This design was run with modified .lib files in place of the original ASAP7 PDK's. Gate delays, capacitances and power were changed (see the excerpt below), so these are not the results of the original ASAP7. The PDK's .lef, .gds and wire RC files are unchanged.

--- config.mk ---
export PLATFORM = asap7
export DESIGN_NAME = sap_control_sequencer_flat
export DESIGN_NICKNAME = d
export VERILOG_FILES = /design/src/rtl/sap_control_sequencer_if.sv /design/src/rtl/sap_control_sequencer.sv /design/src/flat_wrapper.sv
export SDC_FILE = /design/constraint.sdc
export NUM_CORES = 1
export LEC_CHECK = 0
export BC_NLDM_LIB_FILES = /design/modified/asap7sc7p5t_AO_RVT_FF_nldm_211120.lib /design/modified/asap7sc7p5t_INVBUF_RVT_FF_nldm_220122.lib /design/modified/asap7sc7p5t_OA_RVT_FF_nldm_211120.lib /design/modified/asap7sc7p5t_SIMPLE_RVT_FF_nldm_211120.lib /design/modified/asap7sc7p5t_SEQ_RVT_FF_nldm_220123.lib
export BUFFER_PORTS_ARGS = -buffer_cell BUFx2_ASAP7_75t_R
export CORE_AREA = 1 1 5.1 5.3
export CORNER = BC
export DETAILED_ROUTE_END_ITERATION = 7
export DIE_AREA = 0 0 6.1 6.3
export PLACE_DENSITY = 0.7
export SYNTH_ARGS = -nofsm -noshare
export SYNTH_HDL_FRONTEND = slang
export SYNTH_SLANG_ARGS = --single-unit
--- constraint.sdc ---
# times in ps, capacitances in fF
create_clock -name clk -period 230 [get_ports clk]
set_clock_uncertainty 15 [all_clocks]
set_input_delay 11.5 -clock clk [delete_from_list [all_inputs] [get_ports clk]]
set_output_delay 11.5 -clock clk [all_outputs]
set_load 2 [all_outputs]
--- src/rtl/sap_control_sequencer_if.sv ---
// Control bundle between the SAP sequencer and the datapath.
// The sequencer (master) owns the control word; run/opcode come from the datapath/front panel.
interface sap_control_sequencer_if #(
    parameter int OPCODE_W = 4
);
    logic                run;
    logic [OPCODE_W-1:0] opcode;
    logic                pc_enable;
    logic                pc_out;
    logic                mar_load;
    logic                ram_oe;
    logic                ir_load;
    logic                ir_out;
    logic                a_load;
    logic                a_out;
    logic                b_load;
    logic                alu_out;
    logic                alu_sub;
    logic                out_load;
    logic                halted;
    logic [5:0]          t_state;

    modport master (
        input  run, opcode,
        output pc_enable, pc_out, mar_load, ram_oe, ir_load, ir_out,
               a_load, a_out, b_load, alu_out, alu_sub, out_load,
               halted, t_state
    );

    modport slave (
        output run, opcode,
        input  pc_enable, pc_out, mar_load, ram_oe, ir_load, ir_out,
               a_load, a_out, b_load, alu_out, alu_sub, out_load,
               halted, t_state
    );
endinterface

--- src/rtl/sap_control_sequencer.sv ---
// Six-phase fetch/execute sequencer for the SAP 8-bit CPU.
// Control word is a pure combinational decode of the registered phase and the IR opcode.
module sap_control_sequencer #(
    parameter int                  OPCODE_W = 4,
    parameter logic [OPCODE_W-1:0] OP_LDA   = 4'h0,
    parameter logic [OPCODE_W-1:0] OP_ADD   = 4'h1,
    parameter logic [OPCODE_W-1:0] OP_SUB   = 4'h2,
    parameter logic [OPCODE_W-1:0] OP_OUT   = 4'he,
    parameter logic [OPCODE_W-1:0] OP_HLT   = 4'hf
) (
    input  logic                           clk,
    input  logic                           rst,
    sap_control_sequencer_if.master        bus
);
    typedef enum logic [2:0] {
        S_IDLE, S_T1, S_T2, S_T3, S_T4, S_T5, S_T6, S_HALT
    } state_t;

    // Bit positions inside the packed control word.
    localparam int C_PCE  = 11;
    localparam int C_PCO  = 10;
    localparam int C_MAR  = 9;
    localparam int C_RAM  = 8;
    localparam int C_IRL  = 7;
    localparam int C_IRO  = 6;
    localparam int C_AL   = 5;
    localparam int C_AO   = 4;
    localparam int C_BL   = 3;
    localparam int C_ALU  = 2;
    localparam int C_SUB  = 1;
    localparam int C_OUTL = 0;

    state_t      r_state;
    state_t      w_state_next;
    logic [11:0] w_ctl;
    logic [5:0]  w_t_state;
    logic        w_halted;
    logic        w_mem_op;

    always_ff @(posedge clk or negedge rst) begin
        if (!rst) begin
            r_state <= S_IDLE;
        end else begin
            r_state <= w_state_next;
        end
    end

    assign w_mem_op = (bus.opcode == OP_LDA) || (bus.opcode == OP_ADD) ||
                      (bus.opcode == OP_SUB);

    always_comb begin
        w_state_next = r_state;
        w_ctl        = '0;
        w_t_state    = '0;
        w_halted     = 1'b0;
        case (r_state)
            S_IDLE: begin
                if (bus.run) w_state_next = S_T1;
            end
            S_T1: begin
                w_t_state    = 6'b000001;
                w_ctl[C_PCO] = 1'b1;
                w_ctl[C_MAR] = 1'b1;
                w_state_next = S_T2;
            end
            S_T2: begin
                w_t_state    = 6'b000010;
                w_ctl[C_PCE] = 1'b1;
                w_state_next = S_T3;
            end
            S_T3: begin
                w_t_state    = 6'b000100;
                w_ctl[C_RAM] = 1'b1;
                w_ctl[C_IRL] = 1'b1;
                w_state_next = S_T4;
            end
            S_T4: begin
                w_t_state = 6'b001000;
                if (w_mem_op) begin
                    w_ctl[C_IRO] = 1'b1;
                    w_ctl[C_MAR] = 1'b1;
                end else if (bus.opcode == OP_OUT) begin
                    w_ctl[C_AO]   = 1'b1;
                    w_ctl[C_OUTL] = 1'b1;
                end
                w_state_next = (bus.opcode == OP_HLT) ? S_HALT : S_T5;
            end
            S_T5: begin
                w_t_state = 6'b010000;
                if (w_mem_op) begin
                    w_ctl[C_RAM] = 1'b1;
                    w_ctl[C_AL]  = (bus.opcode == OP_LDA);
                    w_ctl[C_BL]  = (bus.opcode != OP_LDA);
                end
                w_state_next = S_T6;
            end
            S_T6: begin
                w_t_state = 6'b100000;
                if ((bus.opcode == OP_ADD) || (bus.opcode == OP_SUB)) begin
                    w_ctl[C_ALU] = 1'b1;
                    w_ctl[C_AL]  = 1'b1;
                    w_ctl[C_SUB] = (bus.opcode == OP_SUB);
                end
                w_state_next = bus.run ? S_T1 : S_IDLE;
            end
            S_HALT: begin
                // Terminal until reset; run and opcode are deliberately ignored.
                w_halted = 1'b1;
            end
            default: w_state_next = S_IDLE;
        endcase
    end

    assign {bus.pc_enable, bus.pc_out, bus.mar_load, bus.ram_oe, bus.ir_load,
            bus.ir_out, bus.a_load, bus.a_out, bus.b_load, bus.alu_out,
            bus.alu_sub, bus.out_load} = w_ctl;
    assign bus.halted  = w_halted;
    assign bus.t_state = w_t_state;
endmodule

--- src/flat_wrapper.sv ---
// flat-port wrapper written by rule: the top's interface ports become plain ports
module sap_control_sequencer_flat 
#(
    parameter int                  OPCODE_W = 4,
    parameter logic [OPCODE_W-1:0] OP_LDA   = 4'h0,
    parameter logic [OPCODE_W-1:0] OP_ADD   = 4'h1,
    parameter logic [OPCODE_W-1:0] OP_SUB   = 4'h2,
    parameter logic [OPCODE_W-1:0] OP_OUT   = 4'he,
    parameter logic [OPCODE_W-1:0] OP_HLT   = 4'hf
)
  (clk, rst, bus_run, bus_opcode, bus_pc_enable, bus_pc_out, bus_mar_load, bus_ram_oe, bus_ir_load, bus_ir_out, bus_a_load, bus_a_out, bus_b_load, bus_alu_out, bus_alu_sub, bus_out_load, bus_halted, bus_t_state);
  sap_control_sequencer_if #(.OPCODE_W(OPCODE_W)) bus_i ();
  input  logic clk;
  input  logic rst;
  input wire logic [$bits(bus_i.run)-1:0] bus_run;
  input wire logic [$bits(bus_i.opcode)-1:0] bus_opcode;
  output wire logic [$bits(bus_i.pc_enable)-1:0] bus_pc_enable;
  output wire logic [$bits(bus_i.pc_out)-1:0] bus_pc_out;
  output wire logic [$bits(bus_i.mar_load)-1:0] bus_mar_load;
  output wire logic [$bits(bus_i.ram_oe)-1:0] bus_ram_oe;
  output wire logic [$bits(bus_i.ir_load)-1:0] bus_ir_load;
  output wire logic [$bits(bus_i.ir_out)-1:0] bus_ir_out;
  output wire logic [$bits(bus_i.a_load)-1:0] bus_a_load;
  output wire logic [$bits(bus_i.a_out)-1:0] bus_a_out;
  output wire logic [$bits(bus_i.b_load)-1:0] bus_b_load;
  output wire logic [$bits(bus_i.alu_out)-1:0] bus_alu_out;
  output wire logic [$bits(bus_i.alu_sub)-1:0] bus_alu_sub;
  output wire logic [$bits(bus_i.out_load)-1:0] bus_out_load;
  output wire logic [$bits(bus_i.halted)-1:0] bus_halted;
  output wire logic [$bits(bus_i.t_state)-1:0] bus_t_state;
  assign bus_i.run = bus_run;
  assign bus_i.opcode = bus_opcode;
  assign bus_pc_enable = bus_i.pc_enable;
  assign bus_pc_out = bus_i.pc_out;
  assign bus_mar_load = bus_i.mar_load;
  assign bus_ram_oe = bus_i.ram_oe;
  assign bus_ir_load = bus_i.ir_load;
  assign bus_ir_out = bus_i.ir_out;
  assign bus_a_load = bus_i.a_load;
  assign bus_a_out = bus_i.a_out;
  assign bus_b_load = bus_i.b_load;
  assign bus_alu_out = bus_i.alu_out;
  assign bus_alu_sub = bus_i.alu_sub;
  assign bus_out_load = bus_i.out_load;
  assign bus_halted = bus_i.halted;
  assign bus_t_state = bus_i.t_state;
  sap_control_sequencer #(.OPCODE_W(OPCODE_W), .OP_LDA(OP_LDA), .OP_ADD(OP_ADD), .OP_SUB(OP_SUB), .OP_OUT(OP_OUT), .OP_HLT(OP_HLT)) u_core (.clk(clk), .rst(rst), .bus(bus_i));
endmodule
--- asap7_excerpts/config.mk ---
# From asap7/config.mk (excerpt)
# A value set with ?= is a default, which the design's own settings replace.
export DONT_USE_CELLS          = *x1p*_ASAP7* *xp*_ASAP7*
export DONT_USE_CELLS          += SDF* ICG*
export IO_PLACER_H             ?= M4
export IO_PLACER_V             ?= M5
export MIN_ROUTING_LAYER       ?= M2
export MIN_CLK_ROUTING_LAYER   ?= M4
export MAX_ROUTING_LAYER       ?= M7
--- asap7_excerpts/tech.lef ---
# From asap7/lef/asap7_tech_1x_201209.lef (excerpt)
LAYER M1
  TYPE ROUTING ;
  DIRECTION VERTICAL ;
  PITCH 0.036 ;
  WIDTH 0.018 ;
END M1
LAYER M2
  TYPE ROUTING ;
  DIRECTION HORIZONTAL ;
  WIDTH 0.018 ;
  PITCH 0.045 0.036 ;
END M2
LAYER M3
  TYPE ROUTING ;
  DIRECTION VERTICAL ;
  PITCH 0.036 ;
  WIDTH 0.018 ;
END M3
LAYER M4
  TYPE ROUTING ;
  DIRECTION HORIZONTAL ;
  PITCH 0.048 ;
  WIDTH 0.024 ;
END M4
LAYER M5
  TYPE ROUTING ;
  DIRECTION VERTICAL ;
  PITCH 0.048 ;
  WIDTH 0.024 ;
END M5
LAYER M6
  TYPE ROUTING ;
  DIRECTION HORIZONTAL ;
  PITCH 0.064 ;
  WIDTH 0.032 ;
END M6
LAYER M7
  TYPE ROUTING ;
  DIRECTION VERTICAL ;
  PITCH 0.064 ;
  WIDTH 0.032 ;
  TYPE ROUTING ;
  DIRECTION VERTICAL ;
END M7
# From asap7/lef/asap7sc7p5t_28_R_1x_220121a.lef (excerpt)
SITE asap7sc7p5t
  CLASS CORE ;
  SIZE 0.054 BY 0.270 ;
END asap7sc7p5t
--- asap7_excerpts/setRC.tcl ---
# From asap7/setRC.tcl (excerpt)
# Resistance in kohm and capacitance in fF, per um of wire. Final timing uses extracted values instead.
set_layer_rc -layer M2 -resistance 4.62311E-02 -capacitance 1.84542E-01
set_layer_rc -layer M3 -resistance 3.63251E-02 -capacitance 1.53955E-01
set_layer_rc -layer M4 -resistance 2.03083E-02 -capacitance 1.89434E-01
set_layer_rc -layer M5 -resistance 1.93005E-02 -capacitance 1.71593E-01
set_layer_rc -layer M6 -resistance 1.18619E-02 -capacitance 1.76146E-01
set_layer_rc -layer M7 -resistance 1.25311E-02 -capacitance 1.47030E-01
set_wire_rc -signal -resistance 3.23151E-02 -capacitance 1.73323E-01
set_wire_rc -clock -resistance 5.13971E-02 -capacitance 1.44549E-01
--- asap7_excerpts/modified/cells.lib ---
/* modified .lib (not the original values) */
/* Excerpt of the modified library that the flow read. It holds, for a selection of cell families,
   the type with the most total area after synthesis. It also covers part of the worst setup path
   after synthesis. Some of that path's arcs have their delay table, with only the index points near
   the path's slews and loads. The other tables are samples, cut to their first index points. Units
   and nominal conditions, the same in each file, are given once. Everything else is left out. */
/* /design/modified/asap7sc7p5t_AO_RVT_FF_nldm_211120.lib (modified) */
library (asap7sc7p5t_AO_RVT_FF_nldm_211120) {
  delay_model : table_lookup;
  capacitive_load_unit (1,ff);
  leakage_power_unit : "1pW";
  time_unit : "1ps";
  voltage_unit : "1V";
  nom_voltage : 0.77;
  lu_table_template (delay_template_7x7_x1) {
    variable_1 : input_net_transition;
    variable_2 : total_output_net_capacitance;
  }
  cell (AO21x1_ASAP7_75t_R) {
    area : 0.08748;
    leakage_power () {
      value : 34.4463;
    }
    pin (Y) {
      direction : output;
      function : "(A1 * A2) + (B)";
      timing () {
        related_pin : "A1";
        timing_sense : positive_unate;
        timing_type : combinational;
        cell_rise (delay_template_7x7_x1) {
          index_1 ("5, 10");
          index_2 ("0.72, 1.44, 2.88");
          values ( \
            "13.413, 15.8874, 20.3195", \
            "14.3681, 16.8465, 21.2727" \
          );
        }
      }
    }
    pin (A1) {
      direction : input;
      capacitance : 0.434006;
    }
    pin (A2) {
      direction : input;
      capacitance : 0.443921;
    }
    pin (B) {
      direction : input;
      capacitance : 0.444124;
    }
  }
}
/* /design/modified/asap7sc7p5t_INVBUF_RVT_FF_nldm_220122.lib (modified) */
library (asap7sc7p5t_INVBUF_RVT_FF_nldm_211120) {
  lu_table_template (delay_template_7x7_x1) {
    variable_1 : input_net_transition;
    variable_2 : total_output_net_capacitance;
  }
  power_lut_template (power_template_7x7_x1) {
    variable_1 : input_transition_time;
    variable_2 : total_output_net_capacitance;
  }
  cell (BUFx2_ASAP7_75t_R) {
    area : 0.0729;
    leakage_power () {
      value : 37.4008;
    }
    pin (Y) {
      direction : output;
      function : "A";
      timing () {
        related_pin : "A";
        timing_sense : positive_unate;
        timing_type : combinational;
        cell_rise (delay_template_7x7_x1) {
          index_1 ("20, 40, 80");
          index_2 ("1.44, 2.88, 5.76");
          values ( \
            "21.3846, 24.2503, 29.3668", \
            "26.0221, 28.98, 34.1134", \
            "32.0049, 35.1269, 40.3803" \
          );
        }
      }
      internal_power () {
        related_pin : "A";
        rise_power (power_template_7x7_x1) {
          index_1 ("5, 10");
          index_2 ("1.44, 2.88, 5.76");
          values ( \
            "0.22756, 0.237945, 0.248967", \
            "0.220749, 0.229791, 0.240284" \
          );
        }
      }
    }
    pin (A) {
      direction : input;
      capacitance : 0.386618;
    }
  }
  cell (BUFx4f_ASAP7_75t_R) {
    area : 0.11664;
    pin (Y) {
      direction : output;
      function : "A";
      timing () {
        related_pin : "A";
        timing_sense : positive_unate;
        timing_type : combinational;
        cell_rise (delay_template_7x7_x1) {
          index_1 ("5, 10, 20");
          index_2 ("5.76, 11.52");
          values ( \
            "18.3441, 23.4497", \
            "20.2137, 25.3569", \
            "23.5188, 28.6393" \
          );
        }
      }
    }
    pin (A) {
      direction : input;
      capacitance : 0.730267;
    }
  }
  cell (INVx1_ASAP7_75t_R) {
    area : 0.04374;
    leakage_power () {
      value : 24.4622;
    }
    pin (Y) {
      direction : output;
      function : "!A";
      timing () {
        related_pin : "A";
        timing_sense : negative_unate;
        timing_type : combinational;
        cell_rise (delay_template_7x7_x1) {
          index_1 ("5, 10");
          index_2 ("0.72, 1.44");
          values ( \
            "3.4492, 4.76071", \
            "4.43076, 5.87751" \
          );
        }
      }
    }
    pin (A) {
      direction : input;
      capacitance : 0.683716;
    }
  }
}
/* /design/modified/asap7sc7p5t_OA_RVT_FF_nldm_211120.lib (modified) */
library (asap7sc7p5t_OA_RVT_FF_nldm_211120) {
  lu_table_template (delay_template_7x7_x1) {
    variable_1 : input_net_transition;
    variable_2 : total_output_net_capacitance;
  }
  cell (OA21x2_ASAP7_75t_R) {
    area : 0.10206;
    leakage_power () {
      value : 46.1733;
    }
    pin (Y) {
      direction : output;
      function : "(A1 * B) + (A2 * B)";
      timing () {
        related_pin : "A1";
        timing_sense : positive_unate;
        timing_type : combinational;
        cell_rise (delay_template_7x7_x1) {
          index_1 ("5, 10, 20");
          index_2 ("1.44, 2.88");
          values ( \
            "14.8333, 17.2333", \
            "16.2193, 18.6199", \
            "18.8767, 21.2526" \
          );
        }
      }
    }
    pin (A1) {
      direction : input;
      capacitance : 0.624541;
    }
    pin (A2) {
      direction : input;
      capacitance : 0.654975;
    }
    pin (B) {
      direction : input;
      capacitance : 0.642684;
    }
  }
}
/* /design/modified/asap7sc7p5t_SIMPLE_RVT_FF_nldm_211120.lib (modified) */
library (asap7sc7p5t_SIMPLE_RVT_FF_nldm_250407) {
  lu_table_template (delay_template_7x7) {
    variable_1 : input_net_transition;
    variable_2 : total_output_net_capacitance;
  }
  power_lut_template (power_template_7x7) {
    variable_1 : input_transition_time;
    variable_2 : total_output_net_capacitance;
  }
  cell (AND3x1_ASAP7_75t_R) {
    area : 0.08748;
    cell_leakage_power : 23.2136;
    leakage_power () {
      value : 23.2136;
    }
    pin (Y) {
      direction : output;
      function : "(A * B * C)";
      internal_power () {
        related_pin : "C";
        rise_power (power_template_7x7) {
          index_1 ("5, 10");
          index_2 ("0.72, 1.44");
          values ( \
            "0.706144, 0.72532", \
            "0.685322, 0.704291" \
          );
        }
      }
    }
    pin (A) {
      direction : input;
      capacitance : 0.56839;
    }
    pin (B) {
      direction : input;
      capacitance : 0.532829;
    }
    pin (C) {
      direction : input;
      capacitance : 0.561513;
    }
  }
  cell (AND3x4_ASAP7_75t_R) {
    area : 0.20412;
    pin (Y) {
      direction : output;
      function : "(A * B * C)";
      timing () {
        related_pin : "B";
        timing_sense : positive_unate;
        timing_type : combinational;
        cell_rise (delay_template_7x7) {
          index_1 ("5, 10, 20, 40");
          index_2 ("2.88, 5.76");
          values ( \
            "25.1312, 28.7929", \
            "26.549, 30.2076", \
            "29.1498, 32.7976", \
            "33.1808, 36.9026" \
          );
        }
      }
    }
    pin (A) {
      direction : input;
      capacitance : 0.944176;
    }
    pin (B) {
      direction : input;
      capacitance : 0.905418;
    }
    pin (C) {
      direction : input;
      capacitance : 0.936285;
    }
  }
  cell (AND5x1_ASAP7_75t_R) {
    area : 0.11664;
    pin (Y) {
      direction : output;
      function : "(A * B * C * D * E)";
      timing () {
        related_pin : "E";
        timing_sense : positive_unate;
        timing_type : combinational;
        cell_rise (delay_template_7x7) {
          index_1 ("10, 20");
          index_2 ("5.76, 11.52");
          values ( \
            "54.4325, 74.1629", \
            "55.6875, 75.4169" \
          );
        }
      }
    }
    pin (A) {
      direction : input;
      capacitance : 0.492229;
    }
    pin (B) {
      direction : input;
      capacitance : 0.453304;
    }
    pin (C) {
      direction : input;
      capacitance : 0.452075;
    }
    pin (D) {
      direction : input;
      capacitance : 0.451794;
    }
    pin (E) {
      direction : input;
      capacitance : 0.487552;
    }
  }
  cell (NAND2x1_ASAP7_75t_R) {
    area : 0.08748;
    cell_leakage_power : 33.5905;
    leakage_power () {
      value : 33.5905;
    }
    pin (Y) {
      direction : output;
      function : "(!A) + (!B)";
      timing () {
        related_pin : "A";
        timing_sense : negative_unate;
        timing_type : combinational;
        cell_rise (delay_template_7x7) {
          index_1 ("5, 10, 20");
          index_2 ("0.72, 1.44, 2.88");
          values ( \
            "9.69368, 12.1965, 17.0616", \
            "11.7425, 14.2603, 19.1585", \
            "15.3679, 18.3636, 23.455" \
          );
        }
      }
    }
    pin (A) {
      direction : input;
      capacitance : 0.841604;
    }
    pin (B) {
      direction : input;
      capacitance : 0.842829;
    }
  }
  cell (NOR2x1_ASAP7_75t_R) {
    area : 0.08748;
    cell_leakage_power : 17.8904;
    leakage_power () {
      value : 17.8904;
    }
    pin (Y) {
      direction : output;
      function : "(!A * !B)";
      timing () {
        related_pin : "A";
        timing_sense : negative_unate;
        timing_type : combinational;
        cell_rise (delay_template_7x7) {
          index_1 ("5, 10, 20");
          index_2 ("0.72, 1.44");
          values ( \
            "5.69748, 7.28375", \
            "6.72087, 8.35777", \
            "8.03932, 9.99096" \
          );
        }
      }
    }
    pin (A) {
      direction : input;
      capacitance : 0.773502;
    }
    pin (B) {
      direction : input;
      capacitance : 0.783975;
    }
  }
  cell (OR3x4_ASAP7_75t_R) {
    area : 0.13122;
    cell_leakage_power : 101.033;
    leakage_power () {
      value : 101.033;
    }
    pin (Y) {
      direction : output;
      function : "(A) + (B) + (C)";
      timing () {
        related_pin : "A";
        timing_sense : positive_unate;
        timing_type : combinational;
        cell_rise (delay_template_7x7) {
          index_1 ("5, 10, 20");
          index_2 ("2.88, 5.76, 11.52");
          values ( \
            "14.9162, 17.3797, 21.6465", \
            "16.4924, 18.9537, 23.2172", \
            "19.4779, 21.9257, 26.1806" \
          );
        }
      }
    }
    pin (A) {
      direction : input;
      capacitance : 0.61518;
    }
    pin (B) {
      direction : input;
      capacitance : 0.576511;
    }
    pin (C) {
      direction : input;
      capacitance : 0.603738;
    }
  }
  cell (TIEHIx1_ASAP7_75t_R) {
    area : 0.04374;
    cell_leakage_power : 0.423775;
    leakage_power () {
      value : 0.423775;
    }
    pin (H) {
      direction : output;
      function : "1";
    }
  }
  cell (XNOR2x2_ASAP7_75t_R) {
    area : 0.16038;
    cell_leakage_power : 66.377;
    leakage_power () {
      value : 66.377;
    }
    pin (Y) {
      direction : output;
      function : "(A * B) + (!A * !B)";
      timing () {
        related_pin : "A";
        timing_sense : non_unate;
        timing_type : combinational;
        cell_rise (delay_template_7x7) {
          index_1 ("5, 10");
          index_2 ("1.44, 2.88");
          values ( \
            "23.4309, 25.9931", \
            "24.7365, 27.3048" \
          );
        }
      }
    }
    pin (A) {
      direction : input;
      capacitance : 0.984838;
    }
    pin (B) {
      direction : input;
      capacitance : 0.923049;
    }
  }
}
/* /design/modified/asap7sc7p5t_SEQ_RVT_FF_nldm_220123.lib (modified) */
library (asap7sc7p5t_SEQ_RVT_FF_nldm_220123) {
  lu_table_template (delay_template_7x7) {
    variable_1 : input_net_transition;
    variable_2 : total_output_net_capacitance;
  }
  power_lut_template (passive_power_template_7x1) {
    variable_1 : input_transition_time;
  }
  cell (DFFASRHQNx1_ASAP7_75t_R) {
    area : 0.37908;
    leakage_power () {
      value : 112.496;
    }
    pin (QN) {
      direction : output;
      function : "IQN";
      timing () {
        related_pin : "CLK";
        timing_sense : non_unate;
        timing_type : rising_edge;
        cell_rise (delay_template_7x7) {
          index_1 ("5, 10, 20");
          index_2 ("0.72, 1.44, 2.88");
          values ( \
            "31.0329, 33.9997, 38.8965", \
            "32.3056, 35.2808, 40.1801", \
            "34.5801, 37.5557, 42.4545" \
          );
        }
      }
    }
    pin (CLK) {
      direction : input;
      capacitance : 0.483026;
      internal_power () {
        when : "(!D * !RESETN * !SETN * !QN)";
        rise_power (passive_power_template_7x1) {
          index_1 ("5, 10");
          values ( \
            "0.418125, 0.412075" \
          );
        }
      }
    }
    pin (D) {
      direction : input;
      capacitance : 0.598492;
    }
    pin (RESETN) {
      direction : input;
      capacitance : 0.770793;
    }
    pin (SETN) {
      direction : input;
      capacitance : 1.11788;
    }
    ff (IQN,IQNN) {
      clear : "!SETN";
      clocked_on : "CLK";
      next_state : "!D";
      preset : "!RESETN";
    }
  }
}
# results with the modified .lib
After elaboration in Yosys (flattened, before gate mapping) --
Cells that the tools add are included.
Word-level totals: bits in registers 3
Cells by class: reduce and logical (&&, ||, !) cells 8, eq/ne operators 12, multiplexer cells 23
Operator list (number):
- 6-bit case mux with 6 select lines | 1
- 3-bit case mux with 7 select lines | 1
- 1-bit two-way mux | 14
- 3-bit == test, second input constant | 4
- 4-bit == test, second input constant | 2
- 7-bit nonzero test | 1
- 3-bit by 2-bit == test with 1-bit output, second input constant | 2
- 2-bit two-way mux | 3
- 1-bit case mux with 2 select lines | 3
- 4-bit by 1-bit == test with 1-bit output, second input constant | 1
- 4-bit by 2-bit == test with 1-bit output, second input constant | 1
- 4-bit zero test | 1
- 4-bit nonzero test | 1
- 3-bit by 1-bit == test with 1-bit output, second input constant | 1
- 3-bit zero test | 1
- 1-bit logical OR | 3
- 3-bit two-way mux | 1
- 2-bit inequality test, second input constant | 1
- 2-bit AND reduction | 1

Longest topological paths before layout --
depth after elaboration 5, gate-level depth with buffers 5, mapped depth without buffers 3

Least setup slack after synthesis --
Ideal clock, no wire load.
path kind flip-flop to output port, start point reg u_core.r_state[0], end point out bus_out_load, data arrival time 153.3 ps, data required time 203.5 ps, path slack 50.2 ps, stages on the path, launching flop included 5, cell sequence DFFASRHQNx1 BUFx4f AND3x4 AND5x1 BUFx2
Between the ends: cells in the longest elaborated chain, start to end 2
RTL lines:
- from (decl) | RTL line sap_control_sequencer.sv:33 | state_t r_state;
- from (signal assigned) | RTL line sap_control_sequencer.sv:44 | r_state <= w_state_next;
- 3-bit == test
- 1-bit two-way mux
- to (decl) | RTL line flat_wrapper.sv:28 | output wire logic [$bits(bus_i.out_load)-1:0] bus_out_load;
No other way between the ends.

Final worst setup path --
start point reg u_core.r_state[1], end point out bus_alu_sub
Between the ends: cells in the longest elaborated chain, start to end 2
RTL lines:
- 3-bit == test | RTL line sap_control_sequencer.sv:56 | case (r_state)
- 2-bit two-way mux | RTL line sap_control_sequencer.sv:56
- to (decl) | RTL line flat_wrapper.sv:27 | output wire logic [$bits(bus_i.alu_sub)-1:0] bus_alu_sub;
No other way between the ends.

Use of the excerpt's cells after synthesis --
Cells by type:
- DFFASRHQNx1 | number 3, area 1.137 um^2
- BUFx2 | number 7, area 0.510 um^2
- AND3x1 | number 5, area 0.437 um^2
- AND3x4 | number 2, area 0.408 um^2
- NOR2x1 | number 3, area 0.262 um^2
- AND5x1 | number 2, area 0.233 um^2
- INVx1 | number 5, area 0.219 um^2
- AO21x1 | number 2, area 0.175 um^2
- XNOR2x2 | number 1, area 0.160 um^2
- OR3x4 | number 1, area 0.131 um^2
- BUFx4f | number 1, area 0.117 um^2
- OA21x2 | number 1, area 0.102 um^2
- NAND2x1 | number 1, area 0.087 um^2
- TIEHIx1 | number 1, area 0.044 um^2
- other types (13) | number 17, area 2.114 um^2
- total | number 52, area 6.138 um^2

Slew, load and delay along the worst setup path after synthesis --
Ideal clock, no wire load.
Start of the path: path kind flip-flop to output port, launch clock arrival 0.0 ps
Arcs:
- DFFASRHQNx1 | arc CLK->QN, edge in and out rise->rise, input slew 0.0 ps, load 1.95 fF, arc delay 34.4 ps, output arrival 34.4 ps
- BUFx4f | arc A->Y, edge in and out rise->rise, input slew 18.1 ps, load 6.74 fF, arc delay 23.8 ps, output arrival 58.2 ps
- AND3x4 | arc B->Y, edge in and out rise->rise, input slew 16.8 ps, load 2.49 fF, arc delay 27.8 ps, output arrival 86.0 ps
- AND5x1 | arc E->Y, edge in and out rise->rise, input slew 12.2 ps, load 2.39 fF, arc delay 43.2 ps, output arrival 129.2 ps
- BUFx2 | arc A->Y, edge in and out rise->rise, input slew 27.0 ps, load 2.00 fF, arc delay 24.1 ps, output arrival 153.3 ps
At the end point: data arrival time 153.3 ps, data required time 203.5 ps, path slack 50.2 ps

# results with the modified .lib
==> run metrics <==
drt drc=0; Final Cycle Share=90.7%; num rows=15; drt total wl=~120 um; HPWL after DPL=102 um; Post-CTS Setup Bufs=0; Synth area leaders=DFFASRHQNx1 (19%), BUFx2 (8.3%), AND3x1 (7.1%); Critical Path AT=182 ps; Die X=~6 um; first-pass iteration count of the detailed router=2; total chip power=about 0.00032 W; CP cell instances=INVx1 -> AND3x1 -> AND4x2 -> BUFx2; Crit-path slowest cell=DFFASRHQNx1; die height=6.30 um; Final Wtd Congestion=~0.46; Crit path required time=just over 200 ps; cell taking the most area after synthesis=DFFASRHQNx1; Mapped Cells=between 50 and 60; Crit path largest cell delay=between 50 and 60 ps; global-route usage over all layers=4.02%; #FFs+latches synth=3; register name with the most flops=u_core.r_state; CTS Buf Count=3; Max-slew headroom=81.8%; P per Cell Area=roughly 38000 nW/um^2; Final Max Slew Viols=0; CP Class=flip-flop to primary output; uppermost layer routed=M5; DP Worst Slack=53.2 ps; maximum clock frequency=4.79 GHz; Setup TNS=0 ps; syn avg cell area=0.118 um^2; final setup fails=0; post-synthesis sequential area ratio=between 10% and 20%; Longest Clk Path Bufs=2; Leak=between 2 and 2.5 nW; worst min-delay path class=input port to async pin; Async S/R FF share, synth=100%; routed wl M4=12 um; fin worst setup slack=21.3 ps; total number of vias=slightly above 500; Setup crit end kind=primary output; final number of hold-violating endpoints=0; Area growth syn-to-layout=37.8%; first-pass GRT wire length=~200 um; CP bufs+invs=2; clk sinks=3; status=finished clean; clk root buf=BUFx2; Finished Layout Cells=about 110; synthesis warning total=1; DR vias/cell=slightly below 5; largest registers=u_core.r_state x3; vias in the first global route=510; largest net degree at the start of global routing=13; DRT M2 WL=approximately 34 um; # IOs=26; Skew-Pair Late Insertion Delay=30 ps; remaining antenna violation count=0; Slew @ Worst Pin=~58 ps; Mapped Area=between 6 and 7 um^2; Initial DRC Count=13; antenna cells=0; Die Area=38.4 um^2; dpl cells=97; cell family with most CP delay=simple AND/OR/NAND/NOR gates; main flop type after synthesis=DFFASRHQNx1; Starting Density=37.4%; grt ovf=0; Max Cap Violations=0; share of the synthesized area in the top cell type=roughly 19%; Peak VDD IR=8.77 mV; R2R Setup Slk=about 90 ps; Largest register FFs=3; Cell variety after synth=27; fraction of layout cells with a size suffix above 1=~60%; final core occ=between 50 and 60%; Crit Path Max Fanout=11; Buffers on Ports=25; unrepaired setup endpoints after global routing=false; Reg clk slew, reported paths=between 8 and 9 ps; post-layout min period=around 210 ps; M3 routed WL=approximately 62 um; most frequent cells in the layout=BUFx2 (32), INVx1 (5), AND3x1 (5); Wirelength per Cell=~1.2 um; critical path launch point type=flip-flop; core footprint=about 16 um^2; H-tree depth=1; Nets=83; CTS tree=done; most common cell after layout, fill and taps aside=BUFx2
## through the flow
stage / instance area [um^2] / hold WS [ps]
detailed placement: 7.83 / -2.12
global route: 8.46 / 9.11
finish: 8.46 / 8.62
CTS: 8.46 / 6.33
global placement: 7.83 / -1.99
floorplan: 6.23 / -17.7
## cell type report
cell class / count / area, um^2
clock buffer: 4 / 0.335
tap: 30 / 0.875
inverter: 6 / 0.321
fill: 123 / 7.95
multi-input combinational: 30 / 3.54
sequential: 3 / 1.14
timing repair buffer: 29 / 2.11
tie: 3 / 0.131
## per-layer routing
| layer | global-route usage, % | vias up |
|---|---|---|
| M3 | 7.97 | 29 |
| M2 | 6.96 | 258 |
| M4 | 1.49 | 18 |
| M6 | 0 | 0 |
| M5 | 3.26 | 0 |
| M7 | 0 | - |
| M1 | - | 214 |
## cell families (layout without fill, tap and decap cells)
group	count (synthesis)	in the layout	synth area share, %
buffers and inverters	18	39	23.0
XOR/XNOR	2	2	5.23
AND/OR/NAND/NOR	21	21	39.7
other	1	3	0.713
flip-flops	3	3	18.5
AO/OA/AOI/OAI	7	7	12.8
## synth_stat cells, types with 2 or more instances
cell	instances
BUFx6f	2
AND5x1	2
BUFx2	7
AND2x2	2
DFFASRHQNx1	3
AND3x1	5
AND3x4	2
BUFx3	2
AO21x1	2
NOR2x1	3
INVx1	5
AND4x1	2
## tightest hold or removal path, cell delays in order
cell and delay (ps):
BUFx2 12, BUFx2 15, BUFx2 15, BUFx2 18
## power breakdown
part	internal, W	switching, W	total, W
sequential	0.0000465	0.0000347	0.0000811
clock	0.0000300	0.00000853	0.0000385
combinational	0.000133	0.0000673	0.000201
## what timing repair did
action / 4_1_cts / 5_1_grt
resized for setup: 0 / 0
hold buffers: 4 / 0
hold endpoints to repair: 4 / 0
## path summary, 6_finish.rpt
path                                         from           endpoint  cells after the start
worst max-delay path            u_core.r_state[1]        bus_alu_sub                      4
worst min register to register  u_core.r_state[1]  u_core.r_state[2]                      1
min in group clk                          bus_run  u_core.r_state[0]                      4
max in group asynchronous                     rst  u_core.r_state[2]                      4
worst min-delay path                          rst  u_core.r_state[1]                      4
worst max register to register  u_core.r_state[1]  u_core.r_state[1]                      3
(Power assumes the default switching activity.)
